`src/rtl/rect80_round_ctrl_if.sv`:
```
// Handshake and strobe bundle between the RECTANGLE-80 round sequencer and its datapath/consumer.
// Optional port i_abort is present only when RECT_ABORT_EN is defined.
interface rect80_round_ctrl_if;
    logic       i_start;
    logic       o_ready;
    logic       o_load;
    logic       o_round_en;
    logic       o_final;
    logic [4:0] ov_round;
    logic [4:0] ov_rc;
    logic       o_valid;
    logic       i_out_ready;
`ifdef RECT_ABORT_EN
    logic       i_abort;
`endif

    modport master (
`ifdef RECT_ABORT_EN
        output i_abort,
`endif
        output i_start, i_out_ready,
        input  o_ready, o_load, o_round_en, o_final, ov_round, ov_rc, o_valid
    );

    modport slave (
`ifdef RECT_ABORT_EN
        input  i_abort,
`endif
        input  i_start, i_out_ready,
        output o_ready, o_load, o_round_en, o_final, ov_round, ov_rc, o_valid
    );
endinterface

```
`src/rtl/rect80_round_ctrl.sv`:
```
// Round sequencer for RECTANGLE-80: load/round/final strobes, round counter, round-constant LFSR.
// Define RECT_ABORT_EN to add the i_abort input that returns any active run to IDLE.
module rect80_round_ctrl #(
    parameter int unsigned NUM_ROUNDS = 25,
    parameter logic [4:0]  RC_INIT    = 5'h01
) (
    input  logic               i_clk,
    input  logic               i_rst,
    rect80_round_ctrl_if.slave bus
);
    localparam int unsigned CNT_W = 5;
    localparam logic [CNT_W-1:0] LAST_RND = CNT_W'(NUM_ROUNDS - 1);

    typedef enum logic [2:0] {
        S_IDLE  = 3'd0,
        S_LOAD  = 3'd1,
        S_ROUND = 3'd2,
        S_FINAL = 3'd3,
        S_DONE  = 3'd4
    } state_t;

    state_t           state_q, state_nxt;
    logic [CNT_W-1:0] cnt_q, cnt_nxt;
    logic [4:0]       rc_q, rc_nxt;
    logic             ready_q, load_q, round_en_q, final_q, valid_q;
    logic             ready_nxt, load_nxt, round_en_nxt, final_nxt, valid_nxt;

    // State, counter, LFSR and decoded strobes are all registered together.
    always_ff @(posedge i_clk) begin
        if (i_rst) begin
            state_q    <= S_IDLE;
            cnt_q      <= '0;
            rc_q       <= RC_INIT;
            ready_q    <= 1'b1;
            load_q     <= 1'b0;
            round_en_q <= 1'b0;
            final_q    <= 1'b0;
            valid_q    <= 1'b0;
        end else begin
            state_q    <= state_nxt;
            cnt_q      <= cnt_nxt;
            rc_q       <= rc_nxt;
            ready_q    <= ready_nxt;
            load_q     <= load_nxt;
            round_en_q <= round_en_nxt;
            final_q    <= final_nxt;
            valid_q    <= valid_nxt;
        end
    end

    // Next state; counter is zero everywhere outside ROUND so it can drive ov_round directly.
    always_comb begin
        state_nxt = state_q;
        cnt_nxt   = cnt_q;
        rc_nxt    = rc_q;
        case (state_q)
            S_IDLE: begin
                if (bus.i_start) begin
                    state_nxt = S_LOAD;
                    cnt_nxt   = '0;
                    rc_nxt    = RC_INIT;
                end
            end
            S_LOAD:  state_nxt = S_ROUND;
            S_ROUND: begin
                rc_nxt = {rc_q[3:0], rc_q[4] ^ rc_q[2]};
                if (cnt_q == LAST_RND) begin
                    state_nxt = S_FINAL;
                    cnt_nxt   = '0;
                end else begin
                    cnt_nxt = cnt_q + CNT_W'(1);
                end
            end
            S_FINAL: state_nxt = S_DONE;
            S_DONE:  if (bus.i_out_ready) state_nxt = S_IDLE;
            default: state_nxt = S_IDLE;
        endcase
`ifdef RECT_ABORT_EN
        if (bus.i_abort && (state_q != S_IDLE)) begin
            state_nxt = S_IDLE;
            cnt_nxt   = '0;
            rc_nxt    = RC_INIT;
        end
`endif
        ready_nxt    = (state_nxt == S_IDLE);
        load_nxt     = (state_nxt == S_LOAD);
        round_en_nxt = (state_nxt == S_ROUND);
        final_nxt    = (state_nxt == S_FINAL);
        valid_nxt    = (state_nxt == S_DONE);
    end

    assign bus.o_ready    = ready_q;
    assign bus.o_load     = load_q;
    assign bus.o_round_en = round_en_q;
    assign bus.o_final    = final_q;
    assign bus.o_valid    = valid_q;
    assign bus.ov_round   = cnt_q;
    assign bus.ov_rc      = rc_q;

    a_cnt_range: assert property (@(posedge i_clk) disable iff (i_rst)
        cnt_q < CNT_W'(NUM_ROUNDS));
    a_strobe_onehot: assert property (@(posedge i_clk) disable iff (i_rst)
        $onehot0({load_q, round_en_q, final_q}));
endmodule
```
`src/flat_wrapper.sv`:
```
// flat-port wrapper written by rule: the top's interface ports become plain ports
module rect80_round_ctrl_flat 
#(
    parameter int unsigned NUM_ROUNDS = 25,
    parameter logic [4:0]  RC_INIT    = 5'h01
)
  (i_clk, i_rst, bus_i_start, bus_i_out_ready, bus_o_ready, bus_o_load, bus_o_round_en, bus_o_final, bus_ov_round, bus_ov_rc, bus_o_valid);
  rect80_round_ctrl_if bus_i ();
  input  logic i_clk;
  input  logic i_rst;
  input wire logic [$bits(bus_i.i_start)-1:0] bus_i_start;
  input wire logic [$bits(bus_i.i_out_ready)-1:0] bus_i_out_ready;
  output wire logic [$bits(bus_i.o_ready)-1:0] bus_o_ready;
  output wire logic [$bits(bus_i.o_load)-1:0] bus_o_load;
  output wire logic [$bits(bus_i.o_round_en)-1:0] bus_o_round_en;
  output wire logic [$bits(bus_i.o_final)-1:0] bus_o_final;
  output wire logic [$bits(bus_i.ov_round)-1:0] bus_ov_round;
  output wire logic [$bits(bus_i.ov_rc)-1:0] bus_ov_rc;
  output wire logic [$bits(bus_i.o_valid)-1:0] bus_o_valid;
  assign bus_i.i_start = bus_i_start;
  assign bus_i.i_out_ready = bus_i_out_ready;
  assign bus_o_ready = bus_i.o_ready;
  assign bus_o_load = bus_i.o_load;
  assign bus_o_round_en = bus_i.o_round_en;
  assign bus_o_final = bus_i.o_final;
  assign bus_ov_round = bus_i.ov_round;
  assign bus_ov_rc = bus_i.ov_rc;
  assign bus_o_valid = bus_i.o_valid;
  rect80_round_ctrl #(.NUM_ROUNDS(NUM_ROUNDS), .RC_INIT(RC_INIT)) u_core (.i_clk(i_clk), .i_rst(i_rst), .bus(bus_i));
endmodule
```
`config.mk`:
```
export PLATFORM = asap7
export DESIGN_NAME = rect80_round_ctrl_flat
export DESIGN_NICKNAME = d
export VERILOG_FILES = /design/src/rtl/rect80_round_ctrl_if.sv /design/src/rtl/rect80_round_ctrl.sv /design/src/flat_wrapper.sv
export SDC_FILE = /design/constraint.sdc
export NUM_CORES = 1
export LEC_CHECK = 0
export BUFFER_PORTS_ARGS = -buffer_cell BUFx2_ASAP7_75t_R
export CAP_MARGIN = 20
export CORE_MARGIN = 1.5
export CORE_UTILIZATION = 30
export CORNER = TC
export DETAILED_ROUTE_END_ITERATION = 10
export PLACE_DENSITY = 0.58
export SETUP_SLACK_MARGIN = 50.0
export SYNTH_ARGS = -nofsm -noshare
export SYNTH_HDL_FRONTEND = slang
export SYNTH_SLANG_ARGS = --single-unit
export TNS_END_PERCENT = 1
```
`constraint.sdc`:
```
# times in ps, capacitances in fF
create_clock -name i_clk -period 210 [get_ports i_clk]
set_clock_uncertainty 15 [all_clocks]
set_input_delay 10.5 -clock i_clk [delete_from_list [all_inputs] [get_ports i_clk]]
set_output_delay 10.5 -clock i_clk [all_outputs]
set_load 1 [all_outputs]
```
Word-level counts from Yosys, hierarchy flattened. Index checks and enable logic that the tools add are counted.

Add/subtract/negate cells: 1. Equality and inequality tests: 10. Muxes and demuxes: 9. Bitwise logic cells: 1. Reductions and logical operators: 4.

Operators with widths (number): $pmux 5 s2 (2); $mux 5 (3); $pmux 3 s5 (1); $eq 3x2->1 const B (4); $mux 3 (3); $eq 3x1->1 const B (2); $eq 3x3->1 const B (2); $logic_not 3->1 (2); $add 5x1->5 const B (1); $eq 5x5->1 const B (1); $ne 2x2->1 const B (1); $reduce_and 2->1 (1); $reduce_bool 2->1 (1); $xor 1x1->1 (1).

Register bits after elaboration: 18. Output and inout bits: 15.

Depth between registers and ports, before layout. Gate-level depths: netlist (run 1).

Depth in word-level cells: 4. Depth in mapped cells: 5.

Least setup slack after synthesis (run 1). Ideal clock, no wire load.

Path kind: register to register. Start point: register u_core.cnt_q[0] (netlist: u_core.bus.ov_round[0]). End point: register u_core.cnt_q[4] (netlist: u_core.bus.ov_round[4]). Setup time: 20.1 ps. Arrival: 186.7 ps. Required time: 174.9 ps. Path slack: -11.9 ps. Stages on the path, launching flop included: 5. Buffers on the path: 0. Path through: DFFHQNx1 > OR4x1 > OR4x1 > OAI21x1 > OA211x2.

Longest elaborated chain between the ends: 3.

Ends and longest elaborated chain: start, declared (line rect80_round_ctrl.sv:23) `logic [CNT_W-1:0] cnt_q, cnt_nxt;`; start signal, assigned (line rect80_round_ctrl.sv:41) `cnt_q <= cnt_nxt;`; $add 5x1->5 / $eq 5x5->1 (equally long branches) (line rect80_round_ctrl.sv:71, rect80_round_ctrl.sv:67); $mux 5 (*) (line rect80_round_ctrl.sv:67) `if (cnt_q == LAST_RND) begin`; $pmux 5 s2 (*) (line rect80_round_ctrl.sv:56) `case (state_q)`.

Every way passes the cells marked *; elsewhere a longest branch is shown, timed or not. A chain may end at the register's enable or synchronous reset.

Worst setup path after layout (run 1). Same ends and word-level chain as after synthesis.

==> impl_results.html, run 1 <==
<table>
<tr><th>Metric</th><th>Value</th></tr>
<tr><th colspan="2">Timing</th></tr>
<tr><td>Fmax achieved</td><td>4490 MHz</td></tr>
<tr><td>Max-Slew Margin vs Limit</td><td>between 80% and 90%</td></tr>
<tr><td>Minimum setup slack in the final design</td><td>-12.8 ps</td></tr>
<tr><td>Transition time at the pin with the least slew margin</td><td>approximately 47 ps</td></tr>
<tr><td>Number of endpoints failing setup at the final stage</td><td>2</td></tr>
<tr><td>Final Hold Violating Endpoints</td><td>0</td></tr>
<tr><td>Setup repair after global routing missed its margin</td><td>true</td></tr>
<tr><td>Portion of the clock cycle consumed by the worst path in the final layout</td><td>106%</td></tr>
<tr><td>Count of pins over their slew limit</td><td>0</td></tr>
<tr><td>Shortest clock period the worst path allows after layout</td><td>approximately 220 ps</td></tr>
<tr><th colspan="2">Clock tree</th></tr>
<tr><td>CTS H-tree lvls</td><td>1</td></tr>
<tr><td>Worst-skew pair later-pin latency</td><td>44 ps</td></tr>
<tr><td>Maximum number of buffers from clock root to sink</td><td>2</td></tr>
<tr><td>Number of clock sinks seen by CTS</td><td>17</td></tr>
<tr><td>Root buffer selected by CTS</td><td>BUFx2_ASAP7_75t_R</td></tr>
<tr><td>TritonCTS clock tree</td><td>built</td></tr>
<tr><td>Number of buffers inserted during clock tree synthesis</td><td>3</td></tr>
<tr><td>Clock-pin slew reported for the worst setup and hold paths after clock tree synthesis</td><td>30 ps</td></tr>
<tr><th colspan="2">Outcome</th></tr>
<tr><td>Run status</td><td>complete, but fails checks</td></tr>
<tr><td>Failing checks</td><td>negative setup slack</td></tr>
<tr><th colspan="2">Power and ir drop</th></tr>
<tr><td>Part of the power in registers</td><td>a little over half</td></tr>
<tr><td>Internal</td><td>approximately 0.14 mW</td></tr>
<tr><td>Clk pwr share</td><td>24.9%</td></tr>
<tr><td>Net switching power</td><td>0.0538 mW</td></tr>
<tr><td>Standby leakage power</td><td>16.0 nW</td></tr>
<tr><td>IR drop worst, VDD</td><td>between 3 and 4 mV</td></tr>
<tr><td>Share of total power consumed by net switching</td><td>a little over a quarter</td></tr>
<tr><td>Combinational power share</td><td>22.3%</td></tr>
<tr><td>Pwr/cell area</td><td>12700 nW/um2</td></tr>
<tr><th colspan="2">Global routing</th></tr>
<tr><td>Global-route wire length before repair</td><td>343 um</td></tr>
<tr><td>GRT Overall Usage</td><td>3.36%</td></tr>
<tr><td>Vias in the first global route</td><td>around 830</td></tr>
<tr><td>Maximum number of pins on one net before global-route repair</td><td>10</td></tr>
<tr><td>Overflow after GRT</td><td>0</td></tr>
<tr><th colspan="2">Floorplanning</th></tr>
<tr><td>Total core area</td><td>between 30 and 40 um2</td></tr>
<tr><td>Horiz. Die Dim</td><td>between 9 and 10 um</td></tr>
<tr><td>Die outline area</td><td>83.0 um2</td></tr>
<tr><td>Number of primary I/O pins</td><td>19</td></tr>
<tr><td>Cell row count</td><td>22</td></tr>
<tr><td>Initial cell density of the core</td><td>31.2%</td></tr>
<tr><td>Die Height</td><td>approximately 9.1 um</td></tr>
<tr><th colspan="2">Routing</th></tr>
<tr><td>Detailed-router iteration count before antenna repair</td><td>2</td></tr>
<tr><td>Total via count in the routed design</td><td>roughly 830</td></tr>
<tr><td>Remaining design rule violation count</td><td>0</td></tr>
<tr><td>Vias per std cell</td><td>4.96</td></tr>
<tr><td>DRT antenna net count</td><td>0</td></tr>
<tr><td>Number of DRC markers in iteration 0</td><td>27</td></tr>
<tr><td>Post-detailed-routing wire length</td><td>around 210 um</td></tr>
<tr><td>Routed length per instance</td><td>1.24 um</td></tr>
<tr><th colspan="2">Logic synthesis</th></tr>
<tr><td>Synth Net Count</td><td>92</td></tr>
<tr><td>Number of distinct library cells after synthesis</td><td>24</td></tr>
<tr><td>Flip-flop and latch count after synthesis</td><td>17</td></tr>
<tr><td>Post-Synthesis Mean Instance Area</td><td>0.127 um2</td></tr>
<tr><td>Synth Warn #</td><td>1</td></tr>
<tr><td>Post-synthesis instance area</td><td>roughly 11 um2</td></tr>
<tr><td>Sequential element share of the synthesized area</td><td>~44%</td></tr>
<tr><td>Gate count of the mapped netlist</td><td>88</td></tr>
<tr><th colspan="2">Hold path</th></tr>
<tr><td>Worst hold path type</td><td>primary input to register</td></tr>
<tr><th colspan="2">Final layout</th></tr>
<tr><td>Antenna diode instance count</td><td>0</td></tr>
<tr><td>Final-layout fill cell count</td><td>194</td></tr>
<tr><td>Area Growth Syn to Fin</td><td>40.2%</td></tr>
<tr><td>End-of-flow core utilization</td><td>43.7%</td></tr>
<tr><td>Final layout net count</td><td>~130</td></tr>
<tr><td>Fraction of layout cells with a size suffix above 1</td><td>51.2%</td></tr>
<tr><th colspan="2">Critical path</th></tr>
<tr><td>Endpoint arrival time on the critical path</td><td>between 200 and 250 ps</td></tr>
<tr><td>Worst EP required</td><td>229 ps</td></tr>
<tr><td>Type of element capturing the critical path</td><td>register</td></tr>
<tr><td>Worst Setup Path Type</td><td>register to register</td></tr>
<tr><td>Launching element type of the critical path</td><td>register</td></tr>
<tr><td>CP max FO</td><td>4</td></tr>
<tr><th colspan="2">Place</th></tr>
<tr><td>Pre-CTS setup slack</td><td>-11.7 ps</td></tr>
<tr><td>Placed wire-length estimate</td><td>~160 um</td></tr>
<tr><td>Final RePlAce weighted congestion</td><td>0.485</td></tr>
<tr><td>Buffers on Ports</td><td>18</td></tr>
<tr><th colspan="2">Job</th></tr>
<tr><td>Max-cap check violation count</td><td>0</td></tr>
</table>
sequential cells by signal, summed over array words and instances (netlist names):
name,cells
u_core.bus.o_final,1
u_core.bus.o_load,1
u_core.bus.o_ready,1
u_core.bus.o_round_en,1
u_core.bus.o_valid,1
u_core.bus.ov_rc,5
u_core.bus.ov_round,5
u_core.state_q,2
cell usage in the layout, fill, tap and decap left out, types with 4 or more instances in the layout:
master / instances
AOI22x1_ASAP7_75t_R: 4
NOR2x1_ASAP7_75t_R: 7
BUFx3_ASAP7_75t_R: 17
INVx2_ASAP7_75t_R: 6
AND3x1_ASAP7_75t_R: 5
BUFx2_ASAP7_75t_R: 17
DFFHQNx1_ASAP7_75t_R: 17
INVx1_ASAP7_75t_R: 10
BUFx6f_ASAP7_75t_R: 4
synth_stat cells:
master,instances,share of area [%]
NAND2x1_ASAP7_75t_R,2,1.6
XOR2x1_ASAP7_75t_R,1,1.6
XNOR2x2_ASAP7_75t_R,1,1.4
NOR2x1_ASAP7_75t_R,8,6.3
OR2x2_ASAP7_75t_R,2,1.6
AO21x1_ASAP7_75t_R,4,3.1
OA211x2_ASAP7_75t_R,2,2.1
OAI21x1_ASAP7_75t_R,1,1.0
AND2x2_ASAP7_75t_R,3,2.3
OA21x2_ASAP7_75t_R,2,1.8
BUFx4f_ASAP7_75t_R,1,1.0
AO32x1_ASAP7_75t_R,3,3.1
INVx4_ASAP7_75t_R,2,1.6
INVx3_ASAP7_75t_R,2,1.3
INVx1_ASAP7_75t_R,17,6.6
AOI22x1_ASAP7_75t_R,4,5.2
AND3x1_ASAP7_75t_R,5,3.9
BUFx3_ASAP7_75t_R,2,1.6
DFFHQNx1_ASAP7_75t_R,17,44
OR5x1_ASAP7_75t_R,1,1.0
NAND2x2_ASAP7_75t_R,1,1.3
AO22x1_ASAP7_75t_R,1,1.2
OR3x1_ASAP7_75t_R,3,2.3
OR4x1_ASAP7_75t_R,3,2.7
cell type report:
type | count | area [um2] | area share, %
Inverter | 21 | 1.18 | 7.52
Sequential cell | 17 | 4.96 | 31.6
Timing Repair Buffer | 34 | 3.02 | 19.2
Multi-Input combinational cell | 47 | 4.97 | 31.7
Tap cell | 44 | 1.28 | 8.17
Clock buffer | 4 | 0.292 | 1.86
metrics by stage:
stage          hold WS [ps]  TNS (ps)  power [mW]  instances  area, um2
4_1_cts                2.04     -23.3       0.200        167       15.7
3_5_place_dp           27.0     -19.3       0.148        159       14.6
2_1_floorplan          18.8     -31.6       0.136         88       11.2
6_report               1.93     -22.4       0.199        167       15.7
5_1_grt                2.18     -46.2       0.205        167       15.7
3_3_place_gp           26.8     -13.8       0.148        159       14.6
power groups by stage:
stage | combinational, mW | clock, mW | sequential (mW)
final | 0.0444 | 0.0494 | 0.105
after global routing | 0.0467 | 0.0529 | 0.105
after CTS | 0.0448 | 0.0504 | 0.105
after detailed placement | 0.0391 | 0 | 0.109
after global placement | 0.0390 | 0 | 0.109
after floorplan | 0.0255 | 0 | 0.110
worst paths after layout:
kind / startpoint / to / slack, ps / depth (start not counted)
setup reg to reg: u_core.bus.ov_round[0]$_SDFFE_PP0P_ / u_core.bus.ov_round[4]$_SDFFE_PP0P_ / -13 / 4
hold / removal: i_rst / u_core.bus.o_load$_SDFF_PP0_ / 2 / 4
hold reg to reg: u_core.bus.ov_rc[0]$_SDFFE_PP1P_ / u_core.bus.ov_rc[0]$_SDFFE_PP1P_ / 53 / 2
setup / recovery: u_core.bus.ov_round[0]$_SDFFE_PP0P_ / u_core.bus.ov_round[4]$_SDFFE_PP0P_ / -13 / 4
critical path, cell delays in order, from the launching register on:
cell and delay (ps):
DFFHQNx1_ASAP7_75t_R 71, OR4x1_ASAP7_75t_R 49, OR4x1_ASAP7_75t_R 40, OAI21x1_ASAP7_75t_R 10
OA211x2_ASAP7_75t_R 28
metal layers:
layer | vias up | GRT usage, % | wire length [um]
M2 | 423 | 7.04 | 91
M5 | 0 | 1.75 | 7
M4 | 10 | 2.19 | 26
M1 | 355 | - | -
M7 | - | 0 | 0
M3 | 41 | 5.70 | 81
M6 | 0 | 0 | 0
cell families after synthesis:
| group | Yosys count | synth area share [%] |
|---|---|---|
| xor+xnor | 2 | 2.99 |
| buf+inv | 24 | 12.1 |
| simple gates | 28 | 23.0 |
| flops | 17 | 44.3 |
| compound gates | 17 | 17.6 |
timing repair:
action,CTS,global route
hold buffers,4,0
resized for setup,26,0
setup endpoints to repair,28,28
setup buffers,0,0
endpoints found under the hold margin,15,0
pin swaps,14,10
No activity file was read; power rests on OpenSTA's default activity.
==> run 2, diff against run 1 <==
--- a/config.mk
+++ b/config.mk
@@ -5,6 +5,7 @@
 export SDC_FILE = /design/constraint.sdc
 export NUM_CORES = 1
 export LEC_CHECK = 0
+export ABC_AREA = 1
 export BUFFER_PORTS_ARGS = -buffer_cell BUFx2_ASAP7_75t_R
 export CAP_MARGIN = 20
 export CORE_MARGIN = 1.5
==> run 2 against run 1 <==
  * The flow now finishes without violations
  * Largest power group unchanged
  * Maximum frequency grew 10%
  * Global-route usage fell by 0.21 points
  * Sequential power is essentially flat
==> impl_results.html, run 2 <==
<table>
<tr><th>Metric</th><th>Value</th></tr>
<tr><th colspan="2">Logic synthesis</th></tr>
<tr><td>Number of distinct library cells after synthesis</td><td>23</td></tr>
<tr><td>Gate count of the mapped netlist</td><td>92</td></tr>
<tr><td>Synthesized-area fraction occupied by xor and xnor cells</td><td>1.33%</td></tr>
<tr><td>FFs w/ async S/R, synth</td><td>0%</td></tr>
<tr><td>Post-synth top area share</td><td>41.0%</td></tr>
<tr><td>Area share of fa/ha/maj cells after synthesis</td><td>0%</td></tr>
<tr><td>Largest family of logic cells by synthesized area</td><td>simple AND/OR/NAND/NOR gates</td></tr>
<tr><td>Sequential element share of the synthesized area</td><td>41.0%</td></tr>
<tr><td>Post-Synthesis Mean Instance Area</td><td>0.132 um2</td></tr>
<tr><td>Cell types occupying the most area after synthesis</td><td>DFFHQNx1_ASAP7_75t_R 41%, NOR2x1_ASAP7_75t_R 7.2%, NAND2x1_ASAP7_75t_R 5.8%</td></tr>
<tr><td>Largest area contributor in the netlist</td><td>DFFHQNx1_ASAP7_75t_R</td></tr>
<tr><td>Synth Net Count</td><td>96</td></tr>
<tr><td>Synth Warn #</td><td>1</td></tr>
<tr><td>Simple-Gate Fraction of Synth Area</td><td>around 27%</td></tr>
<tr><td>Most instantiated flip-flop cell in the synthesis netlist</td><td>DFFHQNx1_ASAP7_75t_R</td></tr>
<tr><td>Commonest cells in the netlist</td><td>17 x DFFHQNx1_ASAP7_75t_R, 12 x INVx1_ASAP7_75t_R, 10 x NOR2x1_ASAP7_75t_R</td></tr>
<tr><td>Post-synthesis instance area</td><td>12.1 um2</td></tr>
<tr><td>Share of the synthesized area in compound gates (AO/OA/AOI/OAI)</td><td>19.6%</td></tr>
<tr><td>Flip-flop and latch count after synthesis</td><td>17</td></tr>
<tr><td>Cell with the most instances after synthesis</td><td>DFFHQNx1_ASAP7_75t_R</td></tr>
<tr><th colspan="2">Critical path</th></tr>
<tr><td>Launching element type of the critical path</td><td>register</td></tr>
<tr><td>Number of logic stages on the critical path including buffering</td><td>5</td></tr>
<tr><td>Endpoint arrival time on the critical path</td><td>220 ps</td></tr>
<tr><td>Type of element capturing the critical path</td><td>register</td></tr>
<tr><td>Largest stage delay on the critical path</td><td>65 ps</td></tr>
<tr><td>CP max FO</td><td>8</td></tr>
<tr><td>Length in cells of the worst reg-to-reg path</td><td>5</td></tr>
<tr><td>End of the worst register-to-register path</td><td>u_core.bus.ov_rc[4]$_SDFFE_PP0P_</td></tr>
<tr><td>Worst Setup Path Type</td><td>register to register</td></tr>
<tr><td>Setup slack on the worst flop-to-flop path</td><td>a little under 8 ps</td></tr>
<tr><td>Cells along the critical path</td><td>INVx3 &gt; OAI21x1 &gt; BUFx3 &gt; AOI22x1 &gt; NOR2x1</td></tr>
<tr><td>Library cell contributing the largest single delay on the critical path</td><td>DFFHQNx1_ASAP7_75t_R</td></tr>
<tr><td>Crit path buffers/inverters</td><td>2</td></tr>
<tr><td>Delay-heaviest family, CP</td><td>flip-flops</td></tr>
<tr><td>Worst EP required</td><td>227 ps</td></tr>
<tr><td>Startpoint of the most critical register-to-register path</td><td>u_core.state_q[1]$_SDFF_PP0_</td></tr>
<tr><th colspan="2">Place</th></tr>
<tr><td>Buffers on Ports</td><td>18</td></tr>
<tr><td>Final RePlAce weighted congestion</td><td>0.479</td></tr>
<tr><td>Placed wire-length estimate</td><td>170 um</td></tr>
<tr><td>Instance count after placement with tap cells included</td><td>163</td></tr>
<tr><th colspan="2">Final layout</th></tr>
<tr><td>Non-filler instance count after layout</td><td>177</td></tr>
<tr><td>Final layout net count</td><td>136</td></tr>
<tr><td>Commonest non-fill, non-tap cells in the layout</td><td>21 x BUFx3_ASAP7_75t_R, 17 x BUFx2_ASAP7_75t_R, 17 x DFFHQNx1_ASAP7_75t_R</td></tr>
<tr><td>Final-layout fill cell count</td><td>203</td></tr>
<tr><td>Fraction of layout cells with a size suffix above 1</td><td>53.4%</td></tr>
<tr><td>Leading cell type in the layout, fill and taps excluded</td><td>BUFx3_ASAP7_75t_R</td></tr>
<tr><td>Area Growth Syn to Fin</td><td>40.1%</td></tr>
<tr><td>End-of-flow core utilization</td><td>43.2%</td></tr>
<tr><td>Antenna diode instance count</td><td>0</td></tr>
<tr><th colspan="2">Floorplanning</th></tr>
<tr><td>Horiz. Die Dim</td><td>around 9.4 um</td></tr>
<tr><td>Total core area</td><td>39.2 um2</td></tr>
<tr><td>Initial cell density of the core</td><td>30.8%</td></tr>
<tr><td>Die Height</td><td>9.35 um</td></tr>
<tr><td>Cell row count</td><td>23</td></tr>
<tr><td>Die outline area</td><td>slightly below 90 um2</td></tr>
<tr><td>Number of primary I/O pins</td><td>19</td></tr>
<tr><th colspan="2">Clock tree</th></tr>
<tr><td>TritonCTS clock tree</td><td>built</td></tr>
<tr><td>Root buffer selected by CTS</td><td>BUFx2_ASAP7_75t_R</td></tr>
<tr><td>Number of buffers inserted during clock tree synthesis</td><td>3</td></tr>
<tr><td>Maximum number of buffers from clock root to sink</td><td>2</td></tr>
<tr><td>Worst-skew pair later-pin latency</td><td>44 ps</td></tr>
<tr><td>Clock-pin slew reported for the worst setup and hold paths after clock tree synthesis</td><td>around 29 ps</td></tr>
<tr><td>CTS H-tree lvls</td><td>1</td></tr>
<tr><td>Number of clock sinks seen by CTS</td><td>17</td></tr>
<tr><th colspan="2">Routing</th></tr>
<tr><td>DRT antenna net count</td><td>0</td></tr>
<tr><td>Total via count in the routed design</td><td>813</td></tr>
<tr><td>Post-detailed-routing wire length</td><td>~210 um</td></tr>
<tr><td>Vias per std cell</td><td>4.59</td></tr>
<tr><td>Remaining design rule violation count</td><td>0</td></tr>
<tr><td>Number of DRC markers in iteration 0</td><td>19</td></tr>
<tr><td>Routed length per instance</td><td>1.16 um</td></tr>
<tr><td>Detailed-router iteration count before antenna repair</td><td>2</td></tr>
<tr><th colspan="2">Power and ir drop</th></tr>
<tr><td>Standby leakage power</td><td>roughly 17 nW</td></tr>
<tr><td>IR drop worst, VDD</td><td>between 3 and 4 mV</td></tr>
<tr><td>Pwr/cell area</td><td>13200 nW/um2</td></tr>
<tr><th colspan="2">Timing</th></tr>
<tr><td>Setup_tns</td><td>0 ps</td></tr>
<tr><td>Transition time at the pin with the least slew margin</td><td>61.6 ps</td></tr>
<tr><td>Number of endpoints failing setup at the final stage</td><td>0</td></tr>
<tr><td>Fmax achieved</td><td>between 4000 and 5000 MHz</td></tr>
<tr><td>Count of pins over their slew limit</td><td>0</td></tr>
<tr><td>Portion of the clock cycle consumed by the worst path in the final layout</td><td>96.3%</td></tr>
<tr><td>Setup repair after global routing missed its margin</td><td>true</td></tr>
<tr><td>Shortest clock period the worst path allows after layout</td><td>202 ps</td></tr>
<tr><td>Final Hold Violating Endpoints</td><td>0</td></tr>
<tr><td>Max-Slew Margin vs Limit</td><td>80.7%</td></tr>
<tr><th colspan="2">Outcome</th></tr>
<tr><td>Run status</td><td>finished, final reports clean</td></tr>
<tr><th colspan="2">Hold path</th></tr>
<tr><td>Worst-case hold path end point</td><td>u_core.bus.o_load$_SDFF_PP0_</td></tr>
<tr><td>Min-Delay Startpoint</td><td>bus_i_start</td></tr>
<tr><td>Cells on Worst Hold Path</td><td>4</td></tr>
<tr><td>Worst hold path type</td><td>primary input to register</td></tr>
<tr><th colspan="2">Job</th></tr>
<tr><td>Max-cap check violation count</td><td>0</td></tr>
<tr><th colspan="2">Global routing</th></tr>
<tr><td>Vias in the first global route</td><td>825</td></tr>
<tr><td>Overflow after GRT</td><td>0</td></tr>
<tr><td>Maximum number of pins on one net before global-route repair</td><td>10</td></tr>
<tr><td>GRT Overall Usage</td><td>3.15%</td></tr>
<tr><td>Global-route wire length before repair</td><td>around 350 um</td></tr>
</table>
[run 2: layout make-up]
class | count | area, um2 | area share, %
Tap cell | 46 | 1.34 | 7.91
Clock buffer | 4 | 0.292 | 1.72
Multi-Input combinational cell | 53 | 6.04 | 35.6
Timing Repair Buffer | 37 | 3.22 | 19.0
Sequential cell | 17 | 4.96 | 29.2
Inverter | 20 | 1.11 | 6.53
[run 2: layer usage]
layer	wire length [um]	GRT usage, %	vias to the layer above
M7	0	0	-
M6	0	0	0
M5	6	1.26	0
M4	19	1.91	10
M3	93	5.92	35
M2	85	6.39	405
M1	-	-	363
[run 2: worst max path at each step]
stage	start	endpoint	slack, ps
after global placement	u_core.state_q[1]$_SDFF_PP0_	u_core.bus.ov_rc[4]$_SDFFE_PP0P_	-2
after global routing	u_core.state_q[1]$_SDFF_PP0_	u_core.bus.ov_rc[4]$_SDFFE_PP0P_	-3
after detailed placement	u_core.state_q[1]$_SDFF_PP0_	u_core.bus.ov_rc[3]$_SDFFE_PP0P_	-5
after CTS	u_core.state_q[0]$_SDFF_PP0_	u_core.state_q[0]$_SDFF_PP0_	0.8
after floorplan	u_core.state_q[1]$_SDFF_PP0_	u_core.bus.ov_rc[0]$_SDFFE_PP1P_	7
final	u_core.state_q[1]$_SDFF_PP0_	u_core.bus.ov_rc[4]$_SDFFE_PP0P_	8
[run 2: cells by family after synthesis]
logic type	count (synthesis)
compound gates	20
xor+xnor	1
buf+inv	22
flops	17
simple gates	32
[run 2: worst register-to-register path: cells and delay by family, from the launching register on]
| family | cells | stage delay [ps] |
|---|---|---|
| AO/OA/AOI/OAI | 2 | 50 |
| AND/OR/NAND/NOR | 1 | 11 |
| flip-flops | 1 | 65 |
| buffers and inverters | 2 | 51 |
[run 2: where the power goes]
group	total (mW)	switching, mW	internal (mW)
combinational	0.0673	0.0355	0.0318
sequential	0.108	0.00319	0.105
clock	0.0484	0.0289	0.0194
total	0.224	0.0676	0.156
[run 2: timing repair]
item	in CTS	in global routing
endpoints found under the setup margin	27	27
setup buffers	1	3
hold buffers	6	0
resized for setup	0	20
pin swaps	1	15
endpoints found under the hold margin	9	0
[run 2: through the flow]
| step | hold WS (ps) | cell area (um2) | setup WS, ps | power [mW] |
|---|---|---|---|---|
| after global routing | 0.854 | 17.0 | -3.47 | 0.232 |
| after floorplan | 0.319 | 12.1 | 7.18 | 0.154 |
| after global placement | 21.4 | 15.3 | -2.11 | 0.168 |
| after detailed placement | 21.2 | 15.3 | -5.15 | 0.169 |
| final | 2.55 | 17.0 | 7.79 | 0.224 |
| after CTS | 1.67 | 16.1 | 0.771 | 0.218 |
==> run 3, diff against run 2 <==
--- a/config.mk
+++ b/config.mk
@@ -8,11 +8,13 @@
 export ABC_AREA = 1
 export BUFFER_PORTS_ARGS = -buffer_cell BUFx2_ASAP7_75t_R
 export CAP_MARGIN = 20
+export CELL_PAD_IN_SITES_DETAIL_PLACEMENT = 1
+export CELL_PAD_IN_SITES_GLOBAL_PLACEMENT = 1
 export CORE_MARGIN = 1.5
 export CORE_UTILIZATION = 30
 export CORNER = TC
 export DETAILED_ROUTE_END_ITERATION = 10
-export PLACE_DENSITY = 0.58
+export PLACE_DENSITY = 0.69
 export SETUP_SLACK_MARGIN = 50.0
 export SYNTH_ARGS = -nofsm -noshare
 export SYNTH_HDL_FRONTEND = slang
==> run 3 against run 2 <==
  * Worst hold slack improved by 4.3 ps
  * Sequential power barely moved
  * Count of clock-buffer cells in the layout did not move
  * Global-route usage rose by 0.36 points
  * Setup slack got worse by 0.83 ps
  * Largest power group unchanged
  * Highest routed layer unchanged
==> impl_results.html, run 3 (same netlist as run 2, synthesis figures left out) <==
<table>
<tr><th>Metric</th><th>Value</th></tr>
<tr><th colspan="2">Routing</th></tr>
<tr><td>Routed length per instance</td><td>1.31 um</td></tr>
<tr><td>Post-detailed-routing wire length</td><td>234 um</td></tr>
<tr><td>Vias per std cell</td><td>4.78</td></tr>
<tr><td>DRT antenna net count</td><td>0</td></tr>
<tr><td>Remaining design rule violation count</td><td>0</td></tr>
<tr><td>Number of DRC markers in iteration 0</td><td>0</td></tr>
<tr><td>Total via count in the routed design</td><td>856</td></tr>
<tr><td>Detailed-router iteration count before antenna repair</td><td>1</td></tr>
<tr><th colspan="2">Floorplanning</th></tr>
<tr><td>Die Height</td><td>9.35 um</td></tr>
<tr><td>Total core area</td><td>roughly 39 um2</td></tr>
<tr><td>Die outline area</td><td>87.4 um2</td></tr>
<tr><td>Horiz. Die Dim</td><td>9.35 um</td></tr>
<tr><td>Cell row count</td><td>23</td></tr>
<tr><td>Number of primary I/O pins</td><td>19</td></tr>
<tr><td>Initial cell density of the core</td><td>between 30% and 40%</td></tr>
<tr><th colspan="2">Global routing</th></tr>
<tr><td>GRT Overall Usage</td><td>approximately 3.5%</td></tr>
<tr><td>Global-route wire length before repair</td><td>just under 400 um</td></tr>
<tr><td>Vias in the first global route</td><td>887</td></tr>
<tr><td>Maximum number of pins on one net before global-route repair</td><td>11</td></tr>
<tr><td>Overflow after GRT</td><td>0</td></tr>
<tr><th colspan="2">Final layout</th></tr>
<tr><td>Fraction of layout cells with a size suffix above 1</td><td>55.6%</td></tr>
<tr><td>Area used by multi-input combinational logic</td><td>6.04 um2</td></tr>
<tr><td>Leading cell type in the layout, fill and taps excluded</td><td>BUFx3_ASAP7_75t_R</td></tr>
<tr><td>Final layout net count</td><td>138</td></tr>
<tr><td>Total area of sequential cells</td><td>4.96 um2</td></tr>
<tr><td>End-of-flow core utilization</td><td>44.1%</td></tr>
<tr><td>Antenna diode instance count</td><td>0</td></tr>
<tr><td>Final-layout fill cell count</td><td>roughly 270</td></tr>
<tr><td>Area Growth Syn to Fin</td><td>43.1%</td></tr>
<tr><td>Commonest non-fill, non-tap cells in the layout</td><td>25 x BUFx3_ASAP7_75t_R, 17 x DFFHQNx1_ASAP7_75t_R, 14 x BUFx2_ASAP7_75t_R</td></tr>
<tr><th colspan="2">Power and ir drop</th></tr>
<tr><td>Share of total power consumed by net switching</td><td>between 20% and 30%</td></tr>
<tr><td>Part of the power in registers</td><td>approximately 44%</td></tr>
<tr><td>Standby leakage power</td><td>17.2 nW</td></tr>
<tr><td>Internal</td><td>0.173 mW</td></tr>
<tr><td>IR drop worst, VDD</td><td>3.76 mV</td></tr>
<tr><td>Combinational power share</td><td>around 28%</td></tr>
<tr><td>Pwr/cell area</td><td>14200 nW/um2</td></tr>
<tr><td>Clk pwr share</td><td>27.5%</td></tr>
<tr><td>Net switching power</td><td>just over 0.07 mW</td></tr>
<tr><th colspan="2">Critical path</th></tr>
<tr><td>Delay-heaviest family, CP</td><td>flip-flops</td></tr>
<tr><td>Length in cells of the worst reg-to-reg path</td><td>5</td></tr>
<tr><td>Worst setup path startpoint</td><td>u_core.state_q[0]$_SDFF_PP0_</td></tr>
<tr><td>Worst EP required</td><td>234 ps</td></tr>
<tr><td>Type of element capturing the critical path</td><td>register</td></tr>
<tr><td>Startpoint of the most critical register-to-register path</td><td>u_core.state_q[0]$_SDFF_PP0_</td></tr>
<tr><td>Endpoint arrival time on the critical path</td><td>227 ps</td></tr>
<tr><td>Setup slack on the worst flop-to-flop path</td><td>about 7.0 ps</td></tr>
<tr><td>Critical path endpoint</td><td>u_core.state_q[0]$_SDFF_PP0_</td></tr>
<tr><td>Number of logic stages on the critical path including buffering</td><td>5</td></tr>
<tr><td>End of the worst register-to-register path</td><td>u_core.state_q[0]$_SDFF_PP0_</td></tr>
<tr><td>Cells along the critical path</td><td>AND2x2 &gt; OAI21x1 &gt; BUFx6f &gt; NOR2x2 &gt; AND2x4</td></tr>
<tr><td>Library cell contributing the largest single delay on the critical path</td><td>DFFHQNx1_ASAP7_75t_R</td></tr>
<tr><td>Launching element type of the critical path</td><td>register</td></tr>
<tr><td>Worst Setup Path Type</td><td>register to register</td></tr>
<tr><td>Crit path buffers/inverters</td><td>1</td></tr>
<tr><td>CP max FO</td><td>8</td></tr>
<tr><td>Largest stage delay on the critical path</td><td>63 ps</td></tr>
<tr><th colspan="2">Place</th></tr>
<tr><td>Final RePlAce weighted congestion</td><td>around 0.48</td></tr>
<tr><td>Placed wire-length estimate</td><td>approximately 190 um</td></tr>
<tr><td>Buffers on Ports</td><td>18</td></tr>
<tr><th colspan="2">Clock tree</th></tr>
<tr><td>CTS H-tree lvls</td><td>1</td></tr>
<tr><td>Number of buffers inserted during clock tree synthesis</td><td>3</td></tr>
<tr><td>Clock-pin slew reported for the worst setup and hold paths after clock tree synthesis</td><td>33 ps</td></tr>
<tr><td>TritonCTS clock tree</td><td>built</td></tr>
<tr><td>Maximum number of buffers from clock root to sink</td><td>2</td></tr>
<tr><td>Number of clock sinks seen by CTS</td><td>17</td></tr>
<tr><td>Worst-skew pair later-pin latency</td><td>46 ps</td></tr>
<tr><td>Root buffer selected by CTS</td><td>BUFx2_ASAP7_75t_R</td></tr>
<tr><th colspan="2">Outcome</th></tr>
<tr><td>Run status</td><td>finished, final reports clean</td></tr>
<tr><th colspan="2">Timing</th></tr>
<tr><td>Shortest clock period the worst path allows after layout</td><td>about 200 ps</td></tr>
<tr><td>Setup_tns</td><td>0 ps</td></tr>
<tr><td>Max-Slew Margin vs Limit</td><td>80.3%</td></tr>
<tr><td>Setup repair after global routing missed its margin</td><td>true</td></tr>
<tr><td>Number of endpoints failing setup at the final stage</td><td>0</td></tr>
<tr><td>Count of pins over their slew limit</td><td>0</td></tr>
<tr><td>Fmax achieved</td><td>between 4000 and 5000 MHz</td></tr>
<tr><td>Minimum hold slack</td><td>between 6 and 7 ps</td></tr>
<tr><td>Transition time at the pin with the least slew margin</td><td>between 60 and 70 ps</td></tr>
<tr><td>Final Hold Violating Endpoints</td><td>0</td></tr>
<tr><td>Portion of the clock cycle consumed by the worst path in the final layout</td><td>just under 100%</td></tr>
<tr><th colspan="2">Job</th></tr>
<tr><td>Max-cap check violation count</td><td>0</td></tr>
<tr><th colspan="2">Hold path</th></tr>
<tr><td>Worst hold path type</td><td>primary input to register</td></tr>
</table>
==> run 3: changes by cell type in the layout (fill, tap and decap cells not counted) <==
cell and delta:
INVx1_ASAP7_75t_R -2, INVx2_ASAP7_75t_R +2, BUFx2_ASAP7_75t_R -3, BUFx10_ASAP7_75t_R +1
BUFx3_ASAP7_75t_R +4
==> run 3: area by class of cell <==
type                            instances  share of cell area [%]
Clock buffer                            4                    2.44
Inverter                               20                    6.57
Multi-Input combinational cell         53                    34.8
Sequential cell                        17                    28.6
Tap cell                               46                    7.74
Timing Repair Buffer                   39                    19.8
==> run 3: layer usage <==
metal	vias to the layer above	GRT usage [%]	routed length [um]
M7	-	0	0
M6	0	0	0
M1	367	-	-
M4	13	1.49	9
M3	26	7.34	119
M2	450	6.79	96
M5	0	1.45	9
==> run 3: how the worst min path moves through the flow <==
stage,cells past startpoint,to,from,slack (ps)
4_1_cts,5,u_core.bus.o_valid$_SDFF_PP0_,bus_i_out_ready,7
2_1_floorplan,1,u_core.bus.o_load$_SDFF_PP0_,bus_i_start,0.3
3_5_place_dp,2,u_core.bus.o_load$_SDFF_PP0_,bus_i_start,21
6_report,5,u_core.bus.o_valid$_SDFF_PP0_,bus_i_out_ready,7
3_3_place_gp,2,u_core.bus.o_load$_SDFF_PP0_,bus_i_start,22
5_1_grt,5,u_core.bus.o_valid$_SDFF_PP0_,bus_i_out_ready,5
==> run 3: stage by stage <==
step                      setup WS (ps)  area (um2)  total power, mW  cells
after floorplan                    7.18        12.1            0.154     92
after global placement           -0.579        15.4            0.171    165
after detailed placement           1.29        15.4            0.171    165
after CTS                          2.80        16.7            0.241    178
after global routing              0.129        17.3            0.254    179
final                              6.96        17.3            0.246    179
==> run 3: tightest hold or removal path: cells and delay by family <==
family | cells | cell delay, ps
simple gates | 1 | 10
compound gates | 1 | 21
buf+inv | 3 | 44
==> run 3: what timing repair did <==
item,4_1_cts,5_1_grt
pin swaps,1,14
setup buffers,1,1
hold buffers,8,0
setup endpoints to repair,27,31
resized for setup,1,25
hold endpoints to repair,15,0
==> run 3: power groups by stage <==
stage	sequential, mW	combinational (mW)	clock [mW]
floorplan	0.114	0.0404	0
global placement	0.113	0.0578	0
detailed placement	0.113	0.0582	0
CTS	0.109	0.0647	0.0682
global route	0.109	0.0734	0.0721
finish	0.108	0.0695	0.0676
